This run uses the ASAP7 PDK with modified .lib files. The gates' delay, capacitance and power values were changed, so the results differ from those of the original ASAP7. The other PDK files (.lef, .gds, wire RC) are unchanged.

==> src/rtl/clkdiv_sched.sv <==
// ============================================================================
//  Module   : clkdiv_sched
//  Purpose  : Run-time programmable clock divider with glitch-free divisor
//             switching, start/stop control and a once-per-period tick.
//  Option   : CLKDIV_SCHED_PERIOD_CNT_EN adds a 16-bit completed-period count.
//  Revision : 1.0 - initial release
// ============================================================================
`default_nettype none

module clkdiv_sched #(
    parameter int CNT_W       = 32,
    parameter int DEFAULT_DIV = 10
) (
    input  logic             clk_in,
    input  logic             reset,
    input  logic             en,
    input  logic [CNT_W-1:0] div_in,
    input  logic             div_valid,
    output logic             div_ready,
    output logic             clk_out,
    output logic             tick,
    output logic [CNT_W-1:0] cur_div,
    output logic             running
`ifdef CLKDIV_SCHED_PERIOD_CNT_EN
    ,
    output logic [15:0]      period_cnt
`endif
);

    typedef enum logic [1:0] {
        ST_STOP   = 2'd0,
        ST_RUN    = 2'd1,
        ST_SWITCH = 2'd2
    } state_t;

    localparam logic [CNT_W-1:0] C_DEF_DIV = CNT_W'(DEFAULT_DIV);
    localparam logic [CNT_W-1:0] C_MIN_DIV = CNT_W'(2);
    localparam logic [CNT_W-1:0] C_ONE     = CNT_W'(1);

    state_t           state_q, state_d;
    logic [CNT_W-1:0] cnt_q, cnt_d;
    logic [CNT_W-1:0] pend_q, pend_d;
    logic [CNT_W-1:0] cur_div_q, cur_div_d;
    logic             clk_out_q, clk_out_d;
    logic             tick_q, tick_d;
    logic             ready_q, ready_d;
    logic             running_q, running_d;

    logic             w_xfer;
    logic             w_wrap;
    logic [CNT_W-1:0] w_div_clamped;

    assign w_xfer        = div_valid && ready_q;
    assign w_wrap        = (cnt_q == (cur_div_q - C_ONE));
    assign w_div_clamped = (div_in < C_MIN_DIV) ? C_MIN_DIV : div_in;

    always_comb begin
        state_d   = state_q;
        cnt_d     = cnt_q;
        pend_d    = pend_q;
        cur_div_d = cur_div_q;
        tick_d    = (state_q != ST_STOP) && w_wrap;

        case (state_q)
            ST_STOP: begin
                cnt_d = '0;
                if (w_xfer) begin
                    cur_div_d = w_div_clamped;
                end
                if (en) begin
                    state_d = ST_RUN;
                end
            end
            ST_RUN: begin
                cnt_d = w_wrap ? '0 : (cnt_q + C_ONE);
                if (w_wrap && !en) begin
                    // Stopping at this boundary: nothing left to switch, so
                    // a divisor arriving on the same edge is applied directly.
                    state_d = ST_STOP;
                    if (w_xfer) begin
                        cur_div_d = w_div_clamped;
                    end
                end else if (w_xfer) begin
                    pend_d  = w_div_clamped;
                    state_d = ST_SWITCH;
                end
            end
            ST_SWITCH: begin
                cnt_d = w_wrap ? '0 : (cnt_q + C_ONE);
                if (w_wrap) begin
                    cur_div_d = pend_q;
                    state_d   = en ? ST_RUN : ST_STOP;
                end
            end
            default: begin
                state_d = ST_STOP;
                cnt_d   = '0;
            end
        endcase

        running_d = (state_d != ST_STOP);
        ready_d   = (state_d != ST_SWITCH);
        // Registered from the next count and next divisor so clk_out lines up
        // with the counter and a new divisor starts with a clean high phase.
        clk_out_d = running_d && (cnt_d < (cur_div_d >> 1));
    end

    always_ff @(posedge clk_in or negedge reset) begin
        if (!reset) begin
            state_q   <= ST_STOP;
            cnt_q     <= '0;
            pend_q    <= '0;
            cur_div_q <= C_DEF_DIV;
            clk_out_q <= 1'b0;
            tick_q    <= 1'b0;
            ready_q   <= 1'b1;
            running_q <= 1'b0;
        end else begin
            state_q   <= state_d;
            cnt_q     <= cnt_d;
            pend_q    <= pend_d;
            cur_div_q <= cur_div_d;
            clk_out_q <= clk_out_d;
            tick_q    <= tick_d;
            ready_q   <= ready_d;
            running_q <= running_d;
        end
    end

    assign div_ready = ready_q;
    assign clk_out   = clk_out_q;
    assign tick      = tick_q;
    assign cur_div   = cur_div_q;
    assign running   = running_q;

`ifdef CLKDIV_SCHED_PERIOD_CNT_EN
    logic [15:0] pcnt_q, pcnt_d;
    logic        w_div_load;

    assign w_div_load = ((state_q == ST_STOP) && w_xfer)
                     || ((state_q == ST_SWITCH) && w_wrap)
                     || ((state_q == ST_RUN) && w_wrap && !en && w_xfer);

    always_comb begin
        pcnt_d = pcnt_q;
        if (w_div_load) begin
            pcnt_d = '0;
        end else if (tick_d) begin
            pcnt_d = pcnt_q + 16'd1;
        end
    end

    always_ff @(posedge clk_in or negedge reset) begin
        if (!reset) begin
            pcnt_q <= '0;
        end else begin
            pcnt_q <= pcnt_d;
        end
    end

    assign period_cnt = pcnt_q;
`endif

endmodule

`default_nettype wire
==> config.mk <==
export PLATFORM = asap7
export DESIGN_NAME = clkdiv_sched
export DESIGN_NICKNAME = d
export VERILOG_FILES = /design/src/rtl/clkdiv_sched.sv
export SDC_FILE = /design/constraint.sdc
export NUM_CORES = 1
export LEC_CHECK = 0
export BC_NLDM_LIB_FILES = /design/modified/asap7sc7p5t_AO_RVT_FF_nldm_211120.lib /design/modified/asap7sc7p5t_INVBUF_RVT_FF_nldm_220122.lib /design/modified/asap7sc7p5t_OA_RVT_FF_nldm_211120.lib /design/modified/asap7sc7p5t_SIMPLE_RVT_FF_nldm_211120.lib /design/modified/asap7sc7p5t_SEQ_RVT_FF_nldm_220123.lib
export BUFFER_PORTS_ARGS = -buffer_cell BUFx2_ASAP7_75t_R
export CORE_MARGIN = 2
export CORE_UTILIZATION = 49
export CORNER = BC
export CTS_BUF_LIST = BUFx16f_ASAP7_75t_R
export CTS_CLUSTER_DIAMETER = 25
export DETAILED_ROUTE_END_ITERATION = 8
export PLACE_DENSITY = 0.69
export SETUP_SLACK_MARGIN = 10.0
export SKIP_LAST_GASP = 1
export SLEW_MARGIN = 20
export SYNTH_ARGS = -nofsm -noshare
export SYNTH_HDL_FRONTEND = slang
export SYNTH_SLANG_ARGS = --single-unit
export TNS_END_PERCENT = 100
==> constraint.sdc <==
# times in ps, capacitances in fF
create_clock -name clk_in -period 880 [get_ports clk_in]
set_input_delay 176 -clock clk_in [delete_from_list [all_inputs] [get_ports clk_in]]
set_output_delay 176 -clock clk_in [all_outputs]
set_load 2 [all_outputs]
==> asap7_excerpts/config.mk <==
# Some lines of asap7/config.mk
# The design's config.mk overrides what is set with ?=.
export DONT_USE_CELLS          = *x1p*_ASAP7* *xp*_ASAP7*
export DONT_USE_CELLS          += SDF* ICG*
export PLACE_DENSITY ?= 0.60
export MIN_ROUTING_LAYER       ?= M2
export MIN_CLK_ROUTING_LAYER   ?= M4
export MAX_ROUTING_LAYER       ?= M7
==> asap7_excerpts/tech.lef <==
# Some lines of asap7/lef/asap7_tech_1x_201209.lef
LAYER M1
  TYPE ROUTING ;
  DIRECTION VERTICAL ;
  PITCH 0.036 ;
  WIDTH 0.018 ;
END M1
LAYER M2
  TYPE ROUTING ;
  DIRECTION HORIZONTAL ;
  WIDTH 0.018 ;
  PITCH 0.045 0.036 ;
END M2
LAYER M3
  TYPE ROUTING ;
  DIRECTION VERTICAL ;
  PITCH 0.036 ;
  WIDTH 0.018 ;
END M3
LAYER M4
  TYPE ROUTING ;
  DIRECTION HORIZONTAL ;
  PITCH 0.048 ;
  WIDTH 0.024 ;
END M4
LAYER M5
  TYPE ROUTING ;
  DIRECTION VERTICAL ;
  PITCH 0.048 ;
  WIDTH 0.024 ;
END M5
LAYER M6
  TYPE ROUTING ;
  DIRECTION HORIZONTAL ;
  PITCH 0.064 ;
  WIDTH 0.032 ;
END M6
LAYER M7
  TYPE ROUTING ;
  DIRECTION VERTICAL ;
  PITCH 0.064 ;
  WIDTH 0.032 ;
  TYPE ROUTING ;
  DIRECTION VERTICAL ;
END M7
# Some lines of asap7/lef/asap7sc7p5t_28_R_1x_220121a.lef
SITE asap7sc7p5t
  CLASS CORE ;
  SIZE 0.054 BY 0.270 ;
END asap7sc7p5t
==> asap7_excerpts/setRC.tcl <==
# Some lines of asap7/setRC.tcl
# kohm/um and fF/um, for estimates until the routed wires are extracted.
set_layer_rc -layer M2 -resistance 4.62311E-02 -capacitance 1.84542E-01
set_layer_rc -layer M3 -resistance 3.63251E-02 -capacitance 1.53955E-01
set_layer_rc -layer M4 -resistance 2.03083E-02 -capacitance 1.89434E-01
set_layer_rc -layer M5 -resistance 1.93005E-02 -capacitance 1.71593E-01
set_layer_rc -layer M6 -resistance 1.18619E-02 -capacitance 1.76146E-01
set_layer_rc -layer M7 -resistance 1.25311E-02 -capacitance 1.47030E-01
set_wire_rc -signal -resistance 3.23151E-02 -capacitance 1.73323E-01
set_wire_rc -clock -resistance 5.13971E-02 -capacitance 1.44549E-01
==> asap7_excerpts/modified/cells.lib <==
/* Modified .lib (not the original ASAP7 values) */
/* An excerpt, not the whole library; the values are the modified ones that the flow read. It holds,
   for a selection of cell families, the type with the most total area after synthesis. It also
   covers part of the worst setup path after layout. Some of that path's arcs have their delay
   table, with only the index points near the path's slews and loads. Of an arc's conditions, only
   those that set its delay on the path are kept. Further tables are examples, with their first few
   index points only. All files have the units and conditions of the first. Other cells, attributes
   and tables are omitted. */
/* /design/modified/asap7sc7p5t_AO_RVT_FF_nldm_211120.lib (modified) */
library (asap7sc7p5t_AO_RVT_FF_nldm_211120) {
  delay_model : table_lookup;
  capacitive_load_unit (1,ff);
  leakage_power_unit : "1pW";
  time_unit : "1ps";
  voltage_unit : "1V";
  input_threshold_pct_fall : 50;
  input_threshold_pct_rise : 50;
  nom_voltage : 0.77;
  output_threshold_pct_fall : 50;
  output_threshold_pct_rise : 50;
  slew_lower_threshold_pct_fall : 10;
  slew_lower_threshold_pct_rise : 10;
  slew_upper_threshold_pct_fall : 90;
  slew_upper_threshold_pct_rise : 90;
  lu_table_template (delay_template_7x7_x1) {
    variable_1 : input_net_transition;
    variable_2 : total_output_net_capacitance;
  }
  power_lut_template (power_template_7x7_x1) {
    variable_1 : input_transition_time;
    variable_2 : total_output_net_capacitance;
  }
  cell (AO21x1_ASAP7_75t_R) {
    area : 0.08748;
    leakage_power () {
      value : 60.6912;
    }
    pin (Y) {
      direction : output;
      function : "(A1 * A2) + (B)";
      max_capacitance : 46.08;
      internal_power () {
        related_pin : "B";
        when : "(!A1 * !A2)";
        rise_power (power_template_7x7_x1) {
          index_1 ("5, 10, 20");
          index_2 ("0.72, 1.44");
          values ( \
            "0.185599, 0.19433", \
            "0.176687, 0.183872", \
            "0.171469, 0.177982" \
          );
        }
      }
    }
    pin (A1) {
      direction : input;
      capacitance : 0.620008;
      rise_capacitance : 0.620008;
      fall_capacitance : 0.611597;
    }
    pin (A2) {
      direction : input;
      capacitance : 0.634173;
      rise_capacitance : 0.634173;
      fall_capacitance : 0.634001;
    }
    pin (B) {
      direction : input;
      capacitance : 0.634463;
      rise_capacitance : 0.626818;
      fall_capacitance : 0.634463;
    }
  }
  cell (AO32x1_ASAP7_75t_R) {
    area : 0.11664;
    pin (Y) {
      direction : output;
      function : "(A1 * A2 * A3) + (B1 * B2)";
      max_capacitance : 46.08;
      timing () {
        related_pin : "A2";
        timing_sense : positive_unate;
        timing_type : combinational;
        when : "(A1 * A3 * B1 * !B2)";
        cell_fall (delay_template_7x7_x1) {
          index_1 ("10, 20, 40");
          index_2 ("0.72, 1.44, 2.88");
          values ( \
            "25.89, 28.8452, 33.7935", \
            "28.669, 31.6156, 36.5292", \
            "33.4807, 36.4676, 41.4874" \
          );
        }
      }
    }
    pin (A1) {
      direction : input;
      capacitance : 0.555933;
      rise_capacitance : 0.551033;
      fall_capacitance : 0.555933;
    }
    pin (A2) {
      direction : input;
      capacitance : 0.469737;
      rise_capacitance : 0.469737;
      fall_capacitance : 0.466388;
    }
    pin (A3) {
      direction : input;
      capacitance : 0.517448;
      rise_capacitance : 0.517448;
      fall_capacitance : 0.513832;
    }
    pin (B1) {
      direction : input;
      capacitance : 0.485909;
      rise_capacitance : 0.485159;
      fall_capacitance : 0.485909;
    }
    pin (B2) {
      direction : input;
      capacitance : 0.443089;
      rise_capacitance : 0.443089;
      fall_capacitance : 0.437955;
    }
  }
}
/* /design/modified/asap7sc7p5t_INVBUF_RVT_FF_nldm_220122.lib (modified) */
library (asap7sc7p5t_INVBUF_RVT_FF_nldm_211120) {
  lu_table_template (delay_template_7x7_x1) {
    variable_1 : input_net_transition;
    variable_2 : total_output_net_capacitance;
  }
  cell (BUFx2_ASAP7_75t_R) {
    area : 0.0729;
    leakage_power () {
      value : 53.0569;
    }
    pin (Y) {
      direction : output;
      function : "A";
      max_capacitance : 92.16;
      timing () {
        related_pin : "A";
        timing_sense : positive_unate;
        timing_type : combinational;
        cell_rise (delay_template_7x7_x1) {
          index_1 ("5, 10, 20");
          index_2 ("1.44, 2.88");
          values ( \
            "13.3463, 15.7516", \
            "14.95, 17.3492", \
            "17.792, 20.1762" \
          );
        }
      }
    }
    pin (A) {
      direction : input;
      capacitance : 0.502027;
      rise_capacitance : 0.502027;
      fall_capacitance : 0.501734;
    }
  }
  cell (INVx1_ASAP7_75t_R) {
    area : 0.04374;
    leakage_power () {
      value : 34.8993;
    }
    pin (Y) {
      direction : output;
      function : "!A";
      max_capacitance : 46.08;
      timing () {
        related_pin : "A";
        timing_sense : negative_unate;
        timing_type : combinational;
        cell_rise (delay_template_7x7_x1) {
          index_1 ("5, 10");
          index_2 ("0.72, 1.44, 2.88");
          values ( \
            "5.14806, 7.10554, 10.9386", \
            "6.61307, 8.77241, 12.5882" \
          );
        }
      }
    }
    pin (A) {
      direction : input;
      capacitance : 0.772599;
      rise_capacitance : 0.772556;
      fall_capacitance : 0.772599;
    }
  }
}
/* /design/modified/asap7sc7p5t_OA_RVT_FF_nldm_211120.lib (modified) */
library (asap7sc7p5t_OA_RVT_FF_nldm_211120) {
  lu_table_template (delay_template_7x7_x1) {
    variable_1 : input_net_transition;
    variable_2 : total_output_net_capacitance;
  }
  cell (OA211x2_ASAP7_75t_R) {
    area : 0.11664;
    pin (Y) {
      direction : output;
      function : "(A1 * B * C) + (A2 * B * C)";
      max_capacitance : 92.16;
      timing () {
        related_pin : "B";
        timing_sense : positive_unate;
        timing_type : combinational;
        when : "(A1 * A2 * C)";
        cell_fall (delay_template_7x7_x1) {
          index_1 ("10, 20, 40");
          index_2 ("1.44, 2.88, 5.76");
          values ( \
            "36.387, 40.2403, 46.3824", \
            "40.5781, 44.4369, 50.5814", \
            "49.9047, 53.7202, 59.8573" \
          );
        }
      }
    }
    pin (A1) {
      direction : input;
      capacitance : 0.692692;
      rise_capacitance : 0.686898;
      fall_capacitance : 0.692692;
    }
    pin (A2) {
      direction : input;
      capacitance : 0.730136;
      rise_capacitance : 0.729686;
      fall_capacitance : 0.730136;
    }
    pin (B) {
      direction : input;
      capacitance : 0.559382;
      rise_capacitance : 0.559382;
      fall_capacitance : 0.550772;
    }
    pin (C) {
      direction : input;
      capacitance : 0.572494;
      rise_capacitance : 0.572494;
      fall_capacitance : 0.562102;
    }
  }
  cell (OA21x2_ASAP7_75t_R) {
    area : 0.10206;
    leakage_power () {
      value : 100.634;
    }
    pin (Y) {
      direction : output;
      function : "(A1 * B) + (A2 * B)";
      max_capacitance : 92.16;
    }
    pin (A1) {
      direction : input;
      capacitance : 0.791497;
      rise_capacitance : 0.780954;
      fall_capacitance : 0.791497;
    }
    pin (A2) {
      direction : input;
      capacitance : 0.830067;
      rise_capacitance : 0.830067;
      fall_capacitance : 0.829979;
    }
    pin (B) {
      direction : input;
      capacitance : 0.814491;
      rise_capacitance : 0.814491;
      fall_capacitance : 0.805443;
    }
  }
}
/* /design/modified/asap7sc7p5t_SIMPLE_RVT_FF_nldm_211120.lib (modified) */
library (asap7sc7p5t_SIMPLE_RVT_FF_nldm_250407) {
  lu_table_template (delay_template_7x7) {
    variable_1 : input_net_transition;
    variable_2 : total_output_net_capacitance;
  }
  power_lut_template (power_template_7x7) {
    variable_1 : input_transition_time;
    variable_2 : total_output_net_capacitance;
  }
  cell (AND2x2_ASAP7_75t_R) {
    area : 0.08748;
    cell_leakage_power : 65.8004;
    leakage_power () {
      value : 65.8004;
    }
    pin (Y) {
      direction : output;
      function : "(A * B)";
      max_capacitance : 92.16;
    }
    pin (A) {
      direction : input;
      capacitance : 0.72953;
      rise_capacitance : 0.72953;
      fall_capacitance : 0.714964;
    }
    pin (B) {
      direction : input;
      capacitance : 0.744344;
      rise_capacitance : 0.743219;
      fall_capacitance : 0.744344;
    }
  }
  cell (AND4x1_ASAP7_75t_R) {
    area : 0.10206;
    pin (Y) {
      direction : output;
      function : "(A * B * C * D)";
      max_capacitance : 46.08;
      timing () {
        related_pin : "D";
        timing_sense : positive_unate;
        timing_type : combinational;
        cell_rise (delay_template_7x7) {
          index_1 ("20, 40, 80");
          index_2 ("11.52, 23.04");
          values ( \
            "43.8623, 68.1204", \
            "45.2447, 69.501", \
            "47.2452, 71.6186" \
          );
        }
      }
    }
    pin (A) {
      direction : input;
      capacitance : 0.848291;
      rise_capacitance : 0.846741;
      fall_capacitance : 0.848291;
    }
    pin (B) {
      direction : input;
      capacitance : 0.791878;
      rise_capacitance : 0.791878;
      fall_capacitance : 0.778278;
    }
    pin (C) {
      direction : input;
      capacitance : 0.789623;
      rise_capacitance : 0.789623;
      fall_capacitance : 0.774815;
    }
    pin (D) {
      direction : input;
      capacitance : 0.812772;
      rise_capacitance : 0.812772;
      fall_capacitance : 0.797024;
    }
  }
  cell (MAJx2_ASAP7_75t_R) {
    area : 0.13122;
    cell_leakage_power : 153.564;
    leakage_power () {
      value : 153.564;
    }
    pin (Y) {
      direction : output;
      function : "(A * B) + (A * C) + (B * C)";
      max_capacitance : 92.16;
      timing () {
        related_pin : "A";
        timing_sense : positive_unate;
        timing_type : combinational;
        cell_rise (delay_template_7x7) {
          index_1 ("5, 10, 20");
          index_2 ("1.44, 2.88");
          values ( \
            "22.4394, 25.911", \
            "24.3896, 27.8559", \
            "28.2475, 31.7035" \
          );
        }
      }
    }
    pin (A) {
      direction : input;
      capacitance : 0.811909;
      rise_capacitance : 0.811909;
      fall_capacitance : 0.811533;
    }
    pin (B) {
      direction : input;
      capacitance : 1.53836;
      rise_capacitance : 1.52477;
      fall_capacitance : 1.53836;
    }
    pin (C) {
      direction : input;
      capacitance : 1.32478;
      rise_capacitance : 1.32165;
      fall_capacitance : 1.32478;
    }
  }
  cell (NAND2x1_ASAP7_75t_R) {
    area : 0.08748;
    cell_leakage_power : 40.8928;
    leakage_power () {
      value : 40.8928;
    }
    pin (Y) {
      direction : output;
      function : "(!A) + (!B)";
      max_capacitance : 46.08;
    }
    pin (A) {
      direction : input;
      capacitance : 1.26241;
      rise_capacitance : 1.26241;
      fall_capacitance : 1.22301;
    }
    pin (B) {
      direction : input;
      capacitance : 1.26424;
      rise_capacitance : 1.26236;
      fall_capacitance : 1.26424;
    }
  }
  cell (NAND3x1_ASAP7_75t_R) {
    area : 0.16038;
    pin (Y) {
      direction : output;
      function : "(!A) + (!B) + (!C)";
      max_capacitance : 46.08;
      timing () {
        related_pin : "A";
        timing_sense : negative_unate;
        timing_type : combinational;
        cell_fall (delay_template_7x7) {
          index_1 ("80, 160");
          index_2 ("1.44, 2.88, 5.76");
          values ( \
            "20.6047, 30.0453, 44.8633", \
            "22.7134, 35.0276, 54.8502" \
          );
        }
      }
    }
    pin (A) {
      direction : input;
      capacitance : 1.6622;
      rise_capacitance : 1.65704;
      fall_capacitance : 1.6622;
    }
    pin (B) {
      direction : input;
      capacitance : 1.61689;
      rise_capacitance : 1.61689;
      fall_capacitance : 1.56438;
    }
    pin (C) {
      direction : input;
      capacitance : 1.56009;
      rise_capacitance : 1.56009;
      fall_capacitance : 1.50194;
    }
  }
  cell (NOR2x1_ASAP7_75t_R) {
    area : 0.08748;
    cell_leakage_power : 25.6888;
    leakage_power () {
      value : 25.6888;
    }
    pin (Y) {
      direction : output;
      function : "(!A * !B)";
      max_capacitance : 46.08;
      timing () {
        related_pin : "A";
        timing_sense : negative_unate;
        timing_type : combinational;
        cell_rise (delay_template_7x7) {
          index_1 ("5, 10, 20");
          index_2 ("0.72, 1.44, 2.88");
          values ( \
            "6.79579, 8.68784, 12.3885", \
            "8.01646, 9.9689, 13.688", \
            "9.58907, 11.9169, 16.0495" \
          );
        }
      }
    }
    pin (A) {
      direction : input;
      capacitance : 0.980496;
      rise_capacitance : 0.947475;
      fall_capacitance : 0.980496;
    }
    pin (B) {
      direction : input;
      capacitance : 0.993771;
      rise_capacitance : 0.993771;
      fall_capacitance : 0.992007;
    }
  }
  cell (OR5x1_ASAP7_75t_R) {
    area : 0.11664;
    cell_leakage_power : 36.3011;
    leakage_power () {
      value : 36.3011;
    }
    pin (Y) {
      direction : output;
      function : "(A) + (B) + (C) + (D) + (E)";
      max_capacitance : 46.08;
      timing () {
        related_pin : "E";
        timing_sense : positive_unate;
        timing_type : combinational;
        cell_fall (delay_template_7x7) {
          index_1 ("10, 20");
          index_2 ("2.88, 5.76, 11.52");
          values ( \
            "31.3187, 37.8594, 49.2035", \
            "32.4349, 38.9659, 50.3104" \
          );
        }
      }
    }
    pin (A) {
      direction : input;
      capacitance : 0.607054;
      rise_capacitance : 0.607054;
      fall_capacitance : 0.605017;
    }
    pin (B) {
      direction : input;
      capacitance : 0.559051;
      rise_capacitance : 0.54686;
      fall_capacitance : 0.559051;
    }
    pin (C) {
      direction : input;
      capacitance : 0.556907;
      rise_capacitance : 0.544124;
      fall_capacitance : 0.556907;
    }
    pin (D) {
      direction : input;
      capacitance : 0.557342;
      rise_capacitance : 0.543565;
      fall_capacitance : 0.557342;
    }
    pin (E) {
      direction : input;
      capacitance : 0.600964;
      rise_capacitance : 0.586311;
      fall_capacitance : 0.600964;
    }
  }
  cell (TIEHIx1_ASAP7_75t_R) {
    area : 0.04374;
    cell_leakage_power : 0.838901;
    leakage_power () {
      value : 0.838901;
    }
    pin (H) {
      direction : output;
      function : "1";
    }
  }
  cell (XOR2x2_ASAP7_75t_R) {
    area : 0.16038;
    cell_leakage_power : 146.68;
    leakage_power () {
      value : 146.68;
    }
    pin (Y) {
      direction : output;
      function : "(A * !B) + (!A * B)";
      max_capacitance : 92.16;
      timing () {
        related_pin : "A";
        timing_sense : non_unate;
        timing_type : combinational;
        cell_rise (delay_template_7x7) {
          index_1 ("5, 10, 20");
          index_2 ("1.44, 2.88, 5.76");
          values ( \
            "22.7668, 25.3148, 29.6522", \
            "24.2129, 26.765, 31.1016", \
            "26.7281, 29.2823, 33.6216" \
          );
        }
      }
      internal_power () {
        related_pin : "B";
        rise_power (power_template_7x7) {
          index_1 ("5, 10");
          index_2 ("1.44, 2.88");
          values ( \
            "1.95592, 1.97635", \
            "1.9374, 1.96196" \
          );
        }
      }
    }
    pin (A) {
      direction : input;
      capacitance : 1.06553;
      rise_capacitance : 0.983029;
      fall_capacitance : 1.06553;
    }
    pin (B) {
      direction : input;
      capacitance : 1.15746;
      rise_capacitance : 1.15746;
      fall_capacitance : 1.15046;
    }
  }
}
/* /design/modified/asap7sc7p5t_SEQ_RVT_FF_nldm_220123.lib (modified) */
library (asap7sc7p5t_SEQ_RVT_FF_nldm_220123) {
  lu_table_template (delay_template_7x7) {
    variable_1 : input_net_transition;
    variable_2 : total_output_net_capacitance;
  }
  power_lut_template (passive_power_template_7x1) {
    variable_1 : input_transition_time;
  }
  cell (DFFASRHQNx1_ASAP7_75t_R) {
    area : 0.37908;
    leakage_power () {
      value : 154.444;
    }
    pin (QN) {
      direction : output;
      function : "IQN";
      max_capacitance : 46.08;
      timing () {
        related_pin : "CLK";
        timing_sense : non_unate;
        timing_type : rising_edge;
        cell_rise (delay_template_7x7) {
          index_1 ("10, 20");
          index_2 ("2.88, 5.76, 11.52");
          values ( \
            "37.3101, 44.8573, 57.7273", \
            "39.4221, 46.9717, 59.8368" \
          );
        }
      }
    }
    pin (CLK) {
      direction : input;
      capacitance : 0.608814;
      rise_capacitance : 0.608814;
      fall_capacitance : 0.608579;
      internal_power () {
        when : "(!D * !RESETN * !SETN * !QN)";
        rise_power (passive_power_template_7x1) {
          index_1 ("5, 10, 20");
          values ( \
            "0.291015, 0.286804, 0.282726" \
          );
        }
      }
    }
    pin (D) {
      direction : input;
      capacitance : 0.754349;
      rise_capacitance : 0.754349;
      fall_capacitance : 0.750818;
    }
    pin (RESETN) {
      direction : input;
      capacitance : 0.97152;
      rise_capacitance : 0.97152;
      fall_capacitance : 0.968367;
    }
    pin (SETN) {
      direction : input;
      capacitance : 1.409;
      rise_capacitance : 1.40615;
      fall_capacitance : 1.409;
    }
    ff (IQN,IQNN) {
      clear : "!SETN";
      clocked_on : "CLK";
      next_state : "!D";
      preset : "!RESETN";
    }
  }
}
Results with the modified .lib:
## Use of the excerpt's cells after synthesis

Instances and area:

| library cell | count | area of all instances (um^2) |
|---|---|---|
| DFFASRHQNx1 | 102 | 38.666 |
| XOR2x2 | 46 | 7.377 |
| AO21x1 | 80 | 6.998 |
| AND2x2 | 57 | 4.986 |
| BUFx2 | 64 | 4.666 |
| NAND2x1 | 51 | 4.461 |
| INVx1 | 100 | 4.374 |
| AND4x1 | 30 | 3.062 |
| OA21x2 | 25 | 2.552 |
| NAND3x1 | 15 | 2.406 |
| OA211x2 | 20 | 2.333 |
| OR5x1 | 18 | 2.100 |
| NOR2x1 | 20 | 1.750 |
| AO32x1 | 14 | 1.633 |
| MAJx2 | 6 | 0.787 |
| TIEHIx1 | 1 | 0.044 |
| other types (25) | 230 | 29.320 |
| all cells | 879 | 117.515 |

## Cell delays on the worst setup path of the routed design

Extracted parasitics: loads include the wires, and delays are computed at the effective capacitance, not at the whole load.

| start of the path | value |
|---|---|
| path type | flip-flop to flip-flop |
| launch clock arrival | 41.0 ps |

Arcs:

| library cell | timing arc | transitions | input wire delay (ps) | input slew (ps) | load (fF) | arc delay (ps) | output arrival (ps) |
|---|---|---|---|---|---|---|---|
| DFFASRHQNx1 | CLK to QN | rise to rise | 0.0 | 13.6 | 7.90 | 49.7 | 90.7 |
| AND4x1 | D to Y | rise to rise | 1.6 | 46.0 | 12.04 | 45.6 | 137.9 |
| AND4x1 | A to Y | rise to rise | 2.2 | 64.2 | 19.56 | 63.8 | 203.8 |
| NAND3x1 | A to Y | rise to fall | 4.4 | 104.1 | 2.42 | 28.2 | 236.4 |
| AO22x1 | A2 to Y | fall to fall | 0.1 | 45.1 | 0.79 | 30.7 | 267.2 |
| OR5x1 | E to Y | fall to fall | 0.1 | 10.8 | 3.28 | 32.0 | 299.3 |
| OR5x1 | E to Y | fall to fall | 0.6 | 19.9 | 6.30 | 39.5 | 339.4 |
| AO21x1 | A2 to Y | fall to fall | 1.0 | 31.9 | 9.18 | 48.5 | 388.9 |
| AO21x2 | A1 to Y | fall to fall | 1.4 | 62.3 | 5.59 | 45.3 | 435.5 |
| AO222x2 | B1 to Y | fall to fall | 0.4 | 24.5 | 3.42 | 45.6 | 481.5 |
| OA211x2 | B to Y | fall to fall | 0.3 | 21.6 | 0.76 | 39.5 | 521.3 |
| AO21x1 | B to Y | fall to fall | 0.1 | 14.0 | 1.47 | 23.2 | 544.6 |
| OA211x2 | A2 to Y | fall to fall | 0.1 | 14.3 | 0.65 | 31.2 | 575.9 |
| AO221x1 | B2 to Y | fall to fall | 0.0 | 12.2 | 1.20 | 28.0 | 603.9 |
| AO32x1 | A2 to Y | fall to fall | 0.2 | 13.5 | 0.85 | 27.4 | 631.5 |

| end of the path | value |
|---|---|
| arrival | 631.6 ps |
| required time | 914.0 ps |
| path slack | 282.4 ps |

Results with the modified .lib:
==> summary.md <==
| Metric | Value |
|---|---|
| Number of distinct standard cells referenced by the synthesized netlist | 41 |
| Max VDD drop | 0.002950 V |
| Final TNS setup | 0 ps |
| Routed Wire Length | 2.824 mm |
| Max-cap violations | 0 |
| Pre-CTS worst setup slack | 293.0 ps |
| All-layer global routing usage | 0.08661 |
| Fmax | 1673 MHz |
| Instance count of the mapped netlist | 879 |
| Top cells by area in the synthesized netlist | DFFASRHQNx1 33%, XOR2x2 6.3%, AO21x1 6.0% |
| Final setup violation count | 0 |
| Number of placement rows | 56 |
| Critical R2R Capture | clk_out$_DFF_PN0_ |
| Hold-critical path endpoint | pend_q[24]$_DFFE_PN0P_ |
| Final Critical Period | 597.6 ps |
| Core ar. | 232.7 um^2 |
| M4 routed wirelength | 389 um |
| Via/cell ratio | 8.011 |
| M2 wire length | 1.070 mm |
| Slew Limit Headroom | 0.3222 |
| Post-synthesis area per instance | 0.1337 um^2 |
| Total cell area at the placement stage | 124.2 um^2 |
| RSZ-0062 raised after global routing | false |
| Summed area of non-filler cells in the final layout | 127.8 um^2 |
| Skew-Pair Late Insertion Delay | 41 ps |
| Share of final-layout standard cells stronger than drive strength 1 | 0.3148 |
| R2R Path Start | cur_div[0]$_DFFE_PN0P_ |
| CTS tree | built |
| Number of iterations in the first detailed-routing pass | 4 |
| Final Hold Vio Count | 0 |
| Number of buffers created by CTS | 9 |
| GPL Wtd Cong | 0.5977 |
| Share of total power in combinational logic | 0.616 |
| Deepest level of the CTS H-tree | 3 |
| Number of DRC markers in iteration 0 | 251 |
| Startpoint-to-endpoint class of the critical path | register to register |
| Net Sw Frac | 0.4070 |
| Setup slack, reg-to-reg | 282 ps |
| Internal Power | 0.8147 mW |
| Nets@finish | 1023 |
| Buffer type at the clock tree root | BUFx16f |
| Residual overflow from global routing | 0 |
| Worst Hold Launch | pend_q[24]$_DFFE_PN0P_ |
| Post-layout worst setup margin | 282.4 ps |
| Number of synthesized register bits | 102 |
| Via count of the first global-routing pass | 7593 |
| Path type of the worst min-delay path | register to register |
| Cell area after synthesis | 117.5 um^2 |
| Area leader, netlist | DFFASRHQNx1 |
| Worst Hold Depth | 2 |
| Number of cells upsized or downsized after cts | 0 |
| Critical path peak fanout | 16 |
| Category of the worst setup path capture point | register |
| Leakage | 52.74 nW |
| Maximum clock path buffer count | 2 |
| Switching power | 0.5593 mW |
| Total of warnings raised by yosys | 1 |
| Final-report max-slew violation count | 0 |
| Critical path arrival | 632 ps |
| Seq/Total Area, Yosys | 0.3290 |
| Syn-to-layout area delta | 8.747% |
| Post CTS Setup Buffer Count | 0 |
| End-of-flow core utilization | 0.5492 |
| Sequential share of power | 0.208 |
| Top FF cell, synth | DFFASRHQNx1 |
| Final worst-path cycle share | 0.6791 |
| Final ANT Viol Nets | 0 |
| Top-level I/O count | 72 |
| Fill cell instance count of the final layout | 1278 |
| Wire length per cell | 2.560 um |
| Outcome | finished, final reports clean |
| Port buffer count | 71 |
| Final clock skew | 5.352 ps |
| Full die area | 379.7 um^2 |
| Starting density of the core | 0.5050 |
| Total clock sinks | 102 |
| Data required time at the worst endpoint | 914 ps |
| Transition time at the pin with the least slew margin | 216.9 ps |
| Wire length of the first global-routing pass | 4.255 mm |
| DRC | 0 |
| Highest signal layer in the routed design | M5 |
| Antenna cell count | 0 |
| Die extent in x | 19.49 um |
| Count of vias placed by the detailed router | 8836 |
| Clock-pin slew on the worst setup and hold paths | 14 ps |
| Top-area cell type share of the netlist area | 0.3290 |
| Detailed-placement wirelength estimate | 2.244 mm |
| Number of cell instances on the worst register-to-register path | 14 |
| Leading cell types in the layout, fill and taps excluded | 102 x DFFASRHQNx1, 102 x TIEHIx1, 100 x INVx1 |
| Async set-reset flop share out of synthesis | 1.000 |
| Maximum number of pins on one net before global-route repair | 53 |
| Clock share of power | 0.176 |
| Die Y | 19.49 um |
| Hold-fix buffer count after cts | 0 |
| M3 wire length | 1.300 mm |
| Type of element launching the critical path | register |
| Power per Cell Area | 10750 mW/mm^2 |
-- cell families (layout without fill, tap and decap cells) --
logic type               Yosys count  after routing  synth area share
AO/OA/AOI/OAI                    225            225            0.2200
XOR/XNOR                          86             86            0.1174
adder cells (fa/ha/maj)            6              6          0.006700
buffers and inverters            176            187           0.09082
other                              1            102         0.0003722
flip-flops                       102            102            0.3290
AND/OR/NAND/NOR                  283            283            0.2357
-- worst max-delay path, cell delays in order, from the launching register on --
cell and delay, ps:
DFFASRHQNx1 50, AND4x1 46, AND4x1 64, NAND3x1 28, AO22x1 31, OR5x1 32, OR5x1 40, AO21x1 48
AO21x2 45, AO222x2 46, OA211x2 40, AO21x1 23, OA211x2 31, AO221x1 28, AO32x1 27
-- routing by layer --
layer | track usage | up-vias
M6 | 0 | 0
M3 | 0.1646 | 664
M2 | 0.2159 | 4932
M4 | 0.02602 | 58
M7 | 0 | -
M1 | - | 3182
M5 | 0.01612 | 0
-- registers in the layout, indices dropped and copies added (netlist names) --
| name | flops |
|---|---|
| tick | 1 |
| clk_out | 1 |
| state_q | 2 |
| pend_q | 32 |
| cnt_q | 32 |
| running | 1 |
| div_ready | 1 |
| cur_div | 32 |
-- power groups by stage --
| stage | Clock [mW] | Combinational (mW) | Sequential [mW] |
|---|---|---|---|
| 6_report | 0.242 | 0.846 | 0.286 |
| 5_1_grt | 0.246 | 0.874 | 0.290 |
| 4_1_cts | 0.241 | 0.843 | 0.285 |
| 3_5_place_dp | 0 | 0.841 | 0.288 |
| 3_3_place_gp | 0 | 0.840 | 0.288 |
| 2_1_floorplan | 0 | 0.839 | 0.240 |
-- worst max-delay path by stage --
| stage | start | endpoint | slack (ps) | cells past startpoint |
|---|---|---|---|---|
| 2_1_floorplan | cur_div[4]$_DFF_PN0_ | clk_out$_DFF_PN0_ | 380 | 21 |
| 3_3_place_gp | cur_div[0]$_DFFE_PN0P_ | clk_out$_DFF_PN0_ | 299 | 14 |
| 3_5_place_dp | cur_div[0]$_DFFE_PN0P_ | clk_out$_DFF_PN0_ | 293 | 14 |
| 4_1_cts | cur_div[0]$_DFFE_PN0P_ | clk_out$_DFF_PN0_ | 287 | 14 |
| 5_1_grt | cur_div[0]$_DFFE_PN0P_ | clk_out$_DFF_PN0_ | 269 | 14 |
| 6_report | cur_div[0]$_DFFE_PN0P_ | clk_out$_DFF_PN0_ | 282 | 14 |
-- Yosys cell counts (all sizes together) (5+ instances only) --
master       n
AND5        13
AND2        57
OA211       20
AO21        81
OR2         15
NAND3       16
AO32        14
BUF         76
AO221        9
NOR2        20
AOI22       12
OA21        25
XNOR2       40
NAND2       51
MAJ          6
INV        100
AOI21        9
XOR2        46
OA22         5
OAI21       14
DFFASRHQN  102
AO22        21
OR3         14
OR4         16
AND4        30
OR5         18
AND3        32
-- metrics by stage --
stage               instances  power [mW]  hold slack (ps)
global placement         1088       1.128            44.82
global route             1103       1.410            45.84
CTS                      1103       1.370            45.39
detailed placement       1088       1.129            44.92
finish                   1103       1.374            45.30
floorplan                 980       1.079            43.54
-- layout make-up --
class                      instances  area [um^2]  share of cell area
clock buffer                      10        3.208             0.02510
clock inverter                     5       0.4082            0.003195
inverter                         100        4.374             0.03423
multi-input combinational        600        68.13              0.5331
sequential                       102        38.67              0.3026
tap                              112        3.266             0.02556
tie                              102        4.461             0.03491
timing repair buffer              72        5.278             0.04130
No activity file was read; power rests on OpenSTA's default activity.
